==> src/rtl/muldiv_pkg.sv <==
// Shared definitions for the RV32M multiply/divide sequencer: funct3 encodings,
// FSM states and the M-extension funct7 value.
package muldiv_pkg;

  localparam logic [2:0] F3_MUL    = 3'b000;
  localparam logic [2:0] F3_MULH   = 3'b001;
  localparam logic [2:0] F3_MULHSU = 3'b010;
  localparam logic [2:0] F3_MULHU  = 3'b011;
  localparam logic [2:0] F3_DIV    = 3'b100;
  localparam logic [2:0] F3_DIVU   = 3'b101;
  localparam logic [2:0] F3_REM    = 3'b110;
  localparam logic [2:0] F3_REMU   = 3'b111;

  localparam logic [6:0] M_FUNCT7 = 7'b0000001;

  typedef enum logic [1:0] {
    IDLE = 2'd0,
    BUSY = 2'd1,
    DONE = 2'd2
  } state_t;

endpackage

==> src/rtl/muldiv_core.sv <==
// Datapath for unsigned shift-add multiply and restoring divide on operand magnitudes.
// hi/lo hold partial product + multiplier, or partial remainder + quotient.
module muldiv_core #(
  parameter int WIDTH = 32
) (
  input  logic             clk,
  input  logic             rst,
  input  logic             load,
  input  logic             step,
  input  logic             mode,
  input  logic [WIDTH-1:0] a_mag,
  input  logic [WIDTH-1:0] b_mag,
  output logic [WIDTH-1:0] hi_next,
  output logic [WIDTH-1:0] lo_next
);

  logic [WIDTH-1:0] hi_reg;
  logic [WIDTH-1:0] lo_reg;
  logic [WIDTH-1:0] b_reg;
  logic [WIDTH:0]   add_sum;
  logic [WIDTH:0]   shifted;
  logic [WIDTH:0]   diff;

  always_comb begin
    add_sum = {1'b0, hi_reg} + (lo_reg[0] ? {1'b0, b_reg} : '0);
    shifted = {hi_reg, lo_reg[WIDTH-1]};
    diff    = shifted - {1'b0, b_reg};
    hi_next = add_sum[WIDTH:1];
    lo_next = {add_sum[0], lo_reg[WIDTH-1:1]};
    if (mode) begin
      // diff[WIDTH] set means the trial subtraction went negative: restore
      if (!diff[WIDTH]) begin
        hi_next = diff[WIDTH-1:0];
        lo_next = {lo_reg[WIDTH-2:0], 1'b1};
      end else begin
        hi_next = shifted[WIDTH-1:0];
        lo_next = {lo_reg[WIDTH-2:0], 1'b0};
      end
    end
  end

  always_ff @(posedge clk) begin
    if (rst) begin
      hi_reg <= '0;
      lo_reg <= '0;
      b_reg  <= '0;
    end else if (load) begin
      hi_reg <= '0;
      lo_reg <= a_mag;
      b_reg  <= b_mag;
    end else if (step) begin
      hi_reg <= hi_next;
      lo_reg <= lo_next;
    end
  end

endmodule

==> src/rtl/muldiv_sequencer.sv <==
// Iterative RV32M multiply/divide unit: FSM, counter, sign handling and special cases.
// Optional MULDIV_FASTPATH_EN completes trivial operations (x/0, overflow, mul by 0) in one cycle.
module muldiv_sequencer
  import muldiv_pkg::*;
#(
  parameter  int WIDTH = 32,
  localparam int CNT_W = $clog2(WIDTH)
) (
  input  logic             clk,
  input  logic             rst,
  input  logic             start,
  input  logic             flush,
  input  logic [2:0]       funct3,
  input  logic [WIDTH-1:0] op_a,
  input  logic [WIDTH-1:0] op_b,
  output logic             stall,
  output logic             busy,
  output logic             result_valid,
  output logic [WIDTH-1:0] result
);

  localparam logic [WIDTH-1:0] MIN_NEG = {1'b1, {(WIDTH-1){1'b0}}};
  localparam logic [CNT_W-1:0] LAST    = CNT_W'(WIDTH-1);

  state_t           state_reg, state_next;
  logic [CNT_W-1:0] count_reg;
  logic [2:0]       f3_reg;
  logic             neg_a_reg, neg_b_reg, b_zero_reg, ovf_reg;
  logic [WIDTH-1:0] result_reg;

  logic             signed_a, signed_b, neg_a_in, neg_b_in, b_zero_in, ovf_in;
  logic [WIDTH-1:0] a_mag, b_mag, hi_next, lo_next;
  logic             accept, last_step, fast_hit, result_load;
  logic [WIDTH-1:0] fast_value, final_value, result_value;
  logic [2*WIDTH-1:0] prod, prod_c;

  always_comb begin
    signed_a  = (funct3 == F3_MULH) || (funct3 == F3_MULHSU) ||
                (funct3 == F3_DIV)  || (funct3 == F3_REM);
    signed_b  = (funct3 == F3_MULH) || (funct3 == F3_DIV) || (funct3 == F3_REM);
    neg_a_in  = signed_a & op_a[WIDTH-1];
    neg_b_in  = signed_b & op_b[WIDTH-1];
    a_mag     = neg_a_in ? -op_a : op_a;
    b_mag     = neg_b_in ? -op_b : op_b;
    b_zero_in = (op_b == '0);
    ovf_in    = ((funct3 == F3_DIV) || (funct3 == F3_REM)) &&
                (op_a == MIN_NEG) && (op_b == '1);
    accept    = (state_reg == IDLE) && start && !flush;
    last_step = (state_reg == BUSY) && !flush && (count_reg == LAST);
  end

`ifdef MULDIV_FASTPATH_EN
  always_comb begin
    fast_hit = funct3[2] ? (b_zero_in || ovf_in) : ((op_a == '0) || (op_b == '0));
    fast_value = '0;
    if (funct3 == F3_DIV || funct3 == F3_DIVU)
      fast_value = b_zero_in ? '1 : MIN_NEG;
    else if (funct3 == F3_REM || funct3 == F3_REMU)
      fast_value = b_zero_in ? op_a : '0;
  end
`else
  always_comb begin
    fast_hit   = 1'b0;
    fast_value = '0;
  end
`endif

  // Corrected result from the values the core is about to register on its final step.
  always_comb begin
    prod   = {hi_next, lo_next};
    prod_c = (neg_a_reg ^ neg_b_reg) ? -prod : prod;
    case (f3_reg)
      F3_MUL:              final_value = prod_c[WIDTH-1:0];
      F3_MULH, F3_MULHSU,
      F3_MULHU:            final_value = prod_c[2*WIDTH-1:WIDTH];
      F3_DIV, F3_DIVU: begin
        if (b_zero_reg)   final_value = '1;
        else if (ovf_reg) final_value = MIN_NEG;
        else              final_value = (neg_a_reg ^ neg_b_reg) ? -lo_next : lo_next;
      end
      // With a zero divisor every step shifts the dividend into hi unchanged, so rem = op_a
      default:             final_value = ovf_reg ? '0 : (neg_a_reg ? -hi_next : hi_next);
    endcase
    result_load  = last_step || (accept && fast_hit);
    result_value = (state_reg == IDLE) ? fast_value : final_value;
  end

  always_comb begin
    state_next = state_reg;
    case (state_reg)
      IDLE: if (accept) state_next = fast_hit ? DONE : BUSY;
      BUSY: begin
        if (flush)                  state_next = IDLE;
        else if (count_reg == LAST) state_next = DONE;
      end
      DONE:    state_next = IDLE;
      default: state_next = IDLE;
    endcase
    stall = !flush && (((state_reg == IDLE) && start) || (state_reg == BUSY));
  end

  always_ff @(posedge clk) begin
    if (rst) begin
      state_reg  <= IDLE;
      count_reg  <= '0;
      f3_reg     <= '0;
      neg_a_reg  <= 1'b0;
      neg_b_reg  <= 1'b0;
      b_zero_reg <= 1'b0;
      ovf_reg    <= 1'b0;
      result_reg <= '0;
    end else begin
      state_reg <= state_next;
      if (accept) begin
        count_reg  <= '0;
        f3_reg     <= funct3;
        neg_a_reg  <= neg_a_in;
        neg_b_reg  <= neg_b_in;
        b_zero_reg <= b_zero_in;
        ovf_reg    <= ovf_in;
      end else if (state_reg == BUSY) begin
        count_reg <= count_reg + 1'b1;
      end
      if (result_load) result_reg <= result_value;
    end
  end

  muldiv_core #(.WIDTH(WIDTH)) u_core (
    .clk     (clk),
    .rst     (rst),
    .load    (accept),
    .step    (state_reg == BUSY),
    .mode    (f3_reg[2]),
    .a_mag   (a_mag),
    .b_mag   (b_mag),
    .hi_next (hi_next),
    .lo_next (lo_next)
  );

  assign busy         = (state_reg == BUSY);
  assign result_valid = (state_reg == DONE);
  assign result       = result_reg;

endmodule

==> config.mk <==
export PLATFORM = asap7
export DESIGN_NAME = muldiv_sequencer
export DESIGN_NICKNAME = d
export VERILOG_FILES = /design/src/rtl/muldiv_pkg.sv /design/src/rtl/muldiv_core.sv /design/src/rtl/muldiv_sequencer.sv
export SDC_FILE = /design/constraint.sdc
export NUM_CORES = 1
export LEC_CHECK = 0
export BUFFER_PORTS_ARGS = -buffer_cell BUFx4_ASAP7_75t_R
export CORE_MARGIN = 1.2
export CORE_UTILIZATION = 35
export CORNER = TC
export DETAILED_ROUTE_END_ITERATION = 8
export GPL_TIMING_DRIVEN = 1
export SLEW_MARGIN = 20
export SYNTH_ARGS = -nofsm -noshare
export SYNTH_HDL_FRONTEND = slang
export SYNTH_SLANG_ARGS = --single-unit
==> constraint.sdc <==
# times in ps, capacitances in fF
create_clock -name clk -period 835 [get_ports clk]
set_input_delay 83.5 -clock clk [delete_from_list [all_inputs] [get_ports clk]]
set_output_delay 83.5 -clock clk [all_outputs]
set_load 3 [all_outputs]
==> results.sh <==
export IMPL_status="finished clean"
export IMPL_power_density_mw_per_mm2=3480
export IMPL_synth_ff_type="DFFHQNx1"
export IMPL_async_flop_share_pct=0
export IMPL_yosysWarnings=1
export IMPL_firstDrtPassIters=4
export IMPL_layout_common_cells="221 x AO21x1, 184 x XNOR2x2, 168 x AND2x2"
export IMPL_worst_slew_pin_slew_ps=243
export IMPL_synth_simple_gate_area_share_pct=27.0
export IMPL_die_area_um2=904
export IMPL_clockPowerShare_pct=31.3
export IMPL_critical_path_class="flop to flop"
export IMPL_core_area_um2=752
export IMPL_grt_max_degree=92
export IMPL_die_w_um=30.1
export IMPL_p_seq_share_pct=23.4
export IMPL_synth_comb_area_leader="compound AO/OA/AOI/OAI gates"
export IMPL_synthAdderAreaFrac_pct=2.19
export IMPL_cts_setup_buffers=0
export IMPL_ctsResizeCount=0
export IMPL_drive_above_1_share_pct=44.9
export IMPL_synth_compound_area_share_pct=33.2
export IMPL_finalSetupViolations=0
export IMPL_slew_headroom_pct=23.9
export IMPL_clock_sinks=142
export IMPL_die_h_um=30.1
export IMPL_route_vias_total=22700
export IMPL_synth_area_um2=268
export IMPL_layout_setup_ws_ps=39.3
export IMPL_cts_hold_buffers=0
export IMPL_drv_slew=0
export IMPL_synthDistinctLibCells=39
export IMPL_routed_wl_um=7970
export IMPL_wire_per_inst_um=3.13
export IMPL_dp_slack_ps=68.2
export IMPL_cts_tree="done"
export IMPL_dp_cells=2511
export IMPL_required_ps=904
export IMPL_cp_num_buf_inv=1
export IMPL_sw_frac_of_total_pct=35.4
export IMPL_rsz0062_at_grt="no"
export IMPL_clk_path_buf_depth=2
export IMPL_drt_iter0_drc=596
export IMPL_worstSetupStartpointType="flop"
export IMPL_crit_chain="INVx1 -> AND2x2 -> FAx1 -> MAJx2 -> MAJx2 -> AO21x1 -> AO21x1 -> AOI221x1 -> XNOR2x2 -> AND3x1 -> OA211x2 -> AND3x1 -> AND3x1 -> AO31x2 -> XNOR2x2 -> AO221x1 -> OA211x2"
export IMPL_cpMaxStageDelayCell="XNOR2x2"
export IMPL_fin_skew_ps=19.1
export IMPL_cts_buffers=17
export IMPL_ir_drop_mv=1.61
export IMPL_critPathArrivalTime_ps=865
export IMPL_clock_latency_ps=93
export IMPL_detailed_place_hpwl_um=6160
export IMPL_endpoint_kind="flop"
export IMPL_ys_seq_area_share_pct=15.4
export IMPL_period_needed_ps=796
export IMPL_vias_per_cell=8.90
export IMPL_ys_seq_elements=142
export IMPL_fmax_ghz=1.26
export IMPL_cp_top_family="compound AO/OA/AOI/OAI gates"
export IMPL_switchingPower_mw=0.354
export IMPL_nNetsFinal=2354
export IMPL_drv_cap=0
export IMPL_critPathMaxStageDelay_ps=85
export IMPL_finalPower_mw=1.00
export IMPL_min_period_over_period_pct=95.3
export IMPL_root_buffer="BUFx8"
export IMPL_clkSlewWorstSetupHoldPaths_ps=14
export IMPL_grt_use_total_pct=10.3
export IMPL_antenna_cells=0
export IMPL_synth_cells=2287
export IMPL_power_frac_comb_pct=45.3
export IMPL_min_path_type="input port to flop"
export IMPL_crit_top_cell="AND3x1"
export IMPL_rows=101
export IMPL_fin_setup_tns_ps=0
export IMPL_final_antenna_net_count=0
export IMPL_mostFrequentLayoutCell="AO21x1"
export IMPL_drc=0
export IMPL_intPower_mw=0.645
export IMPL_gp_congestion=0.621
export IMPL_ctsHtreeMaxLevel=4
export IMPL_io_buffers=105
export IMPL_grt_pass1_vias=19300
export IMPL_grt_ovfl_total=0
export IMPL_synth_xor_area_share_pct=15.0
export IMPL_io_pins=106
export IMPL_stdcell_count=2546
export IMPL_area_growth_synth_to_final_pct=7.26
export IMPL_synth_fp_nets=2361
export IMPL_start_util_pct=35.6
export IMPL_hold_viol=0
export IMPL_syn_avg_cell_area_um2=0.117
export IMPL_cp_max_fo=22
export IMPL_p_leak_nw=272
export IMPL_grt_pass1_wl_um=11600
## cells in the mapped netlist (13+ instances only)
| cell | n | area, µm² |
|---|---|---|
| AND2x2 | 168 | 14.7 |
| AND3x1 | 113 | 9.89 |
| AND4x1 | 54 | 5.51 |
| AND5x1 | 17 | 1.98 |
| AO21x1 | 222 | 19.4 |
| AO221x1 | 37 | 5.39 |
| AO22x1 | 23 | 3.02 |
| AO31x2 | 19 | 4.43 |
| AO32x1 | 21 | 2.45 |
| AOI211x1 | 22 | 3.85 |
| AOI21x1 | 51 | 5.95 |
| BUFx2 | 186 | 13.6 |
| DFFHQNx1 | 142 | 41.4 |
| INVx1 | 127 | 5.55 |
| MAJx2 | 40 | 5.25 |
| NAND2x1 | 128 | 11.2 |
| NOR2x1 | 83 | 7.26 |
| NOR3x1 | 13 | 2.08 |
| OA211x2 | 133 | 15.5 |
| OA21x2 | 126 | 12.9 |
| OA31x2 | 20 | 4.37 |
| OAI21x1 | 25 | 2.92 |
| OAI22x1 | 16 | 2.33 |
| OR2x2 | 47 | 4.11 |
| OR3x1 | 99 | 8.66 |
| OR4x1 | 44 | 4.49 |
| OR5x1 | 15 | 1.75 |
| XNOR2x2 | 184 | 29.5 |
| XOR2x2 | 66 | 10.6 |
## cell families (layout without fill, tap and decap cells)
kind of cell,Yosys count,count (layout)
AND/OR/NAND/NOR,786,786
AO/OA/AOI/OAI,752,752
buffers and inverters,314,320
XOR/XNOR,250,250
flip-flops,142,142
adder cells (fa/ha/maj),43,43
## worst paths after layout
path	start	slack, ps	depth (start not counted)	end
setup / recovery	u_core.b_reg[0]$_SDFFE_PP0P_	39	17	result[28]$_SDFFE_PP0P_
hold / removal	op_b[31]	35	3	b_zero_reg$_SDFFE_PP0P_
setup reg to reg	u_core.b_reg[0]$_SDFFE_PP0P_	39	17	result[28]$_SDFFE_PP0P_
hold reg to reg	result[13]$_SDFFE_PP0P_	63	1	result[13]$_SDFFE_PP0P_
## final cells by class
cell class              instances  area (µm²)
clock buffers                  26        7.92
clock inverters                 6       0.816
fillers                      3727         465
inverters                     127        5.60
multi-input cells            1831         208
flip-flops and latches        142        41.5
well taps                     253        7.38
repair buffers                161        16.7
## power groups by stage
stage	combinational, mW	sequential [mW]	clock, mW
2_1_floorplan	0.397	0.229	0
4_1_cts	0.447	0.234	0.315
6_report	0.453	0.234	0.313
3_5_place_dp	0.446	0.240	0
5_1_grt	0.467	0.235	0.322
3_3_place_gp	0.442	0.240	0
## layer usage
metal  routed length, µm  share of wire, %  GRT usage (%)  up-vias
M1                     -                 -              -     8260
M2                  3190                40           25.8    12600
M3                  3800                48           20.4     1636
M4                   818                10           2.13      137
M5                   161               2.0           1.94        4
M6                     1             0.013              0        0
M7                     0                 0              0        -
## tightest hold or removal path: cells and delay by family
family,cells,cell delay [ps]
simple gates,2,25
buf+inv,1,24
## metrics by stage
step	instance area [µm²]	util (%)	hold WS, ps
2_1_floorplan	269	-	58.6
3_3_place_gp	278	36.9	62.6
3_5_place_dp	278	36.9	63.1
4_1_cts	287	38.1	29.8
5_1_grt	287	38.2	31.3
6_report	287	38.2	34.6
No activity file was read; power rests on OpenSTA's default activity.
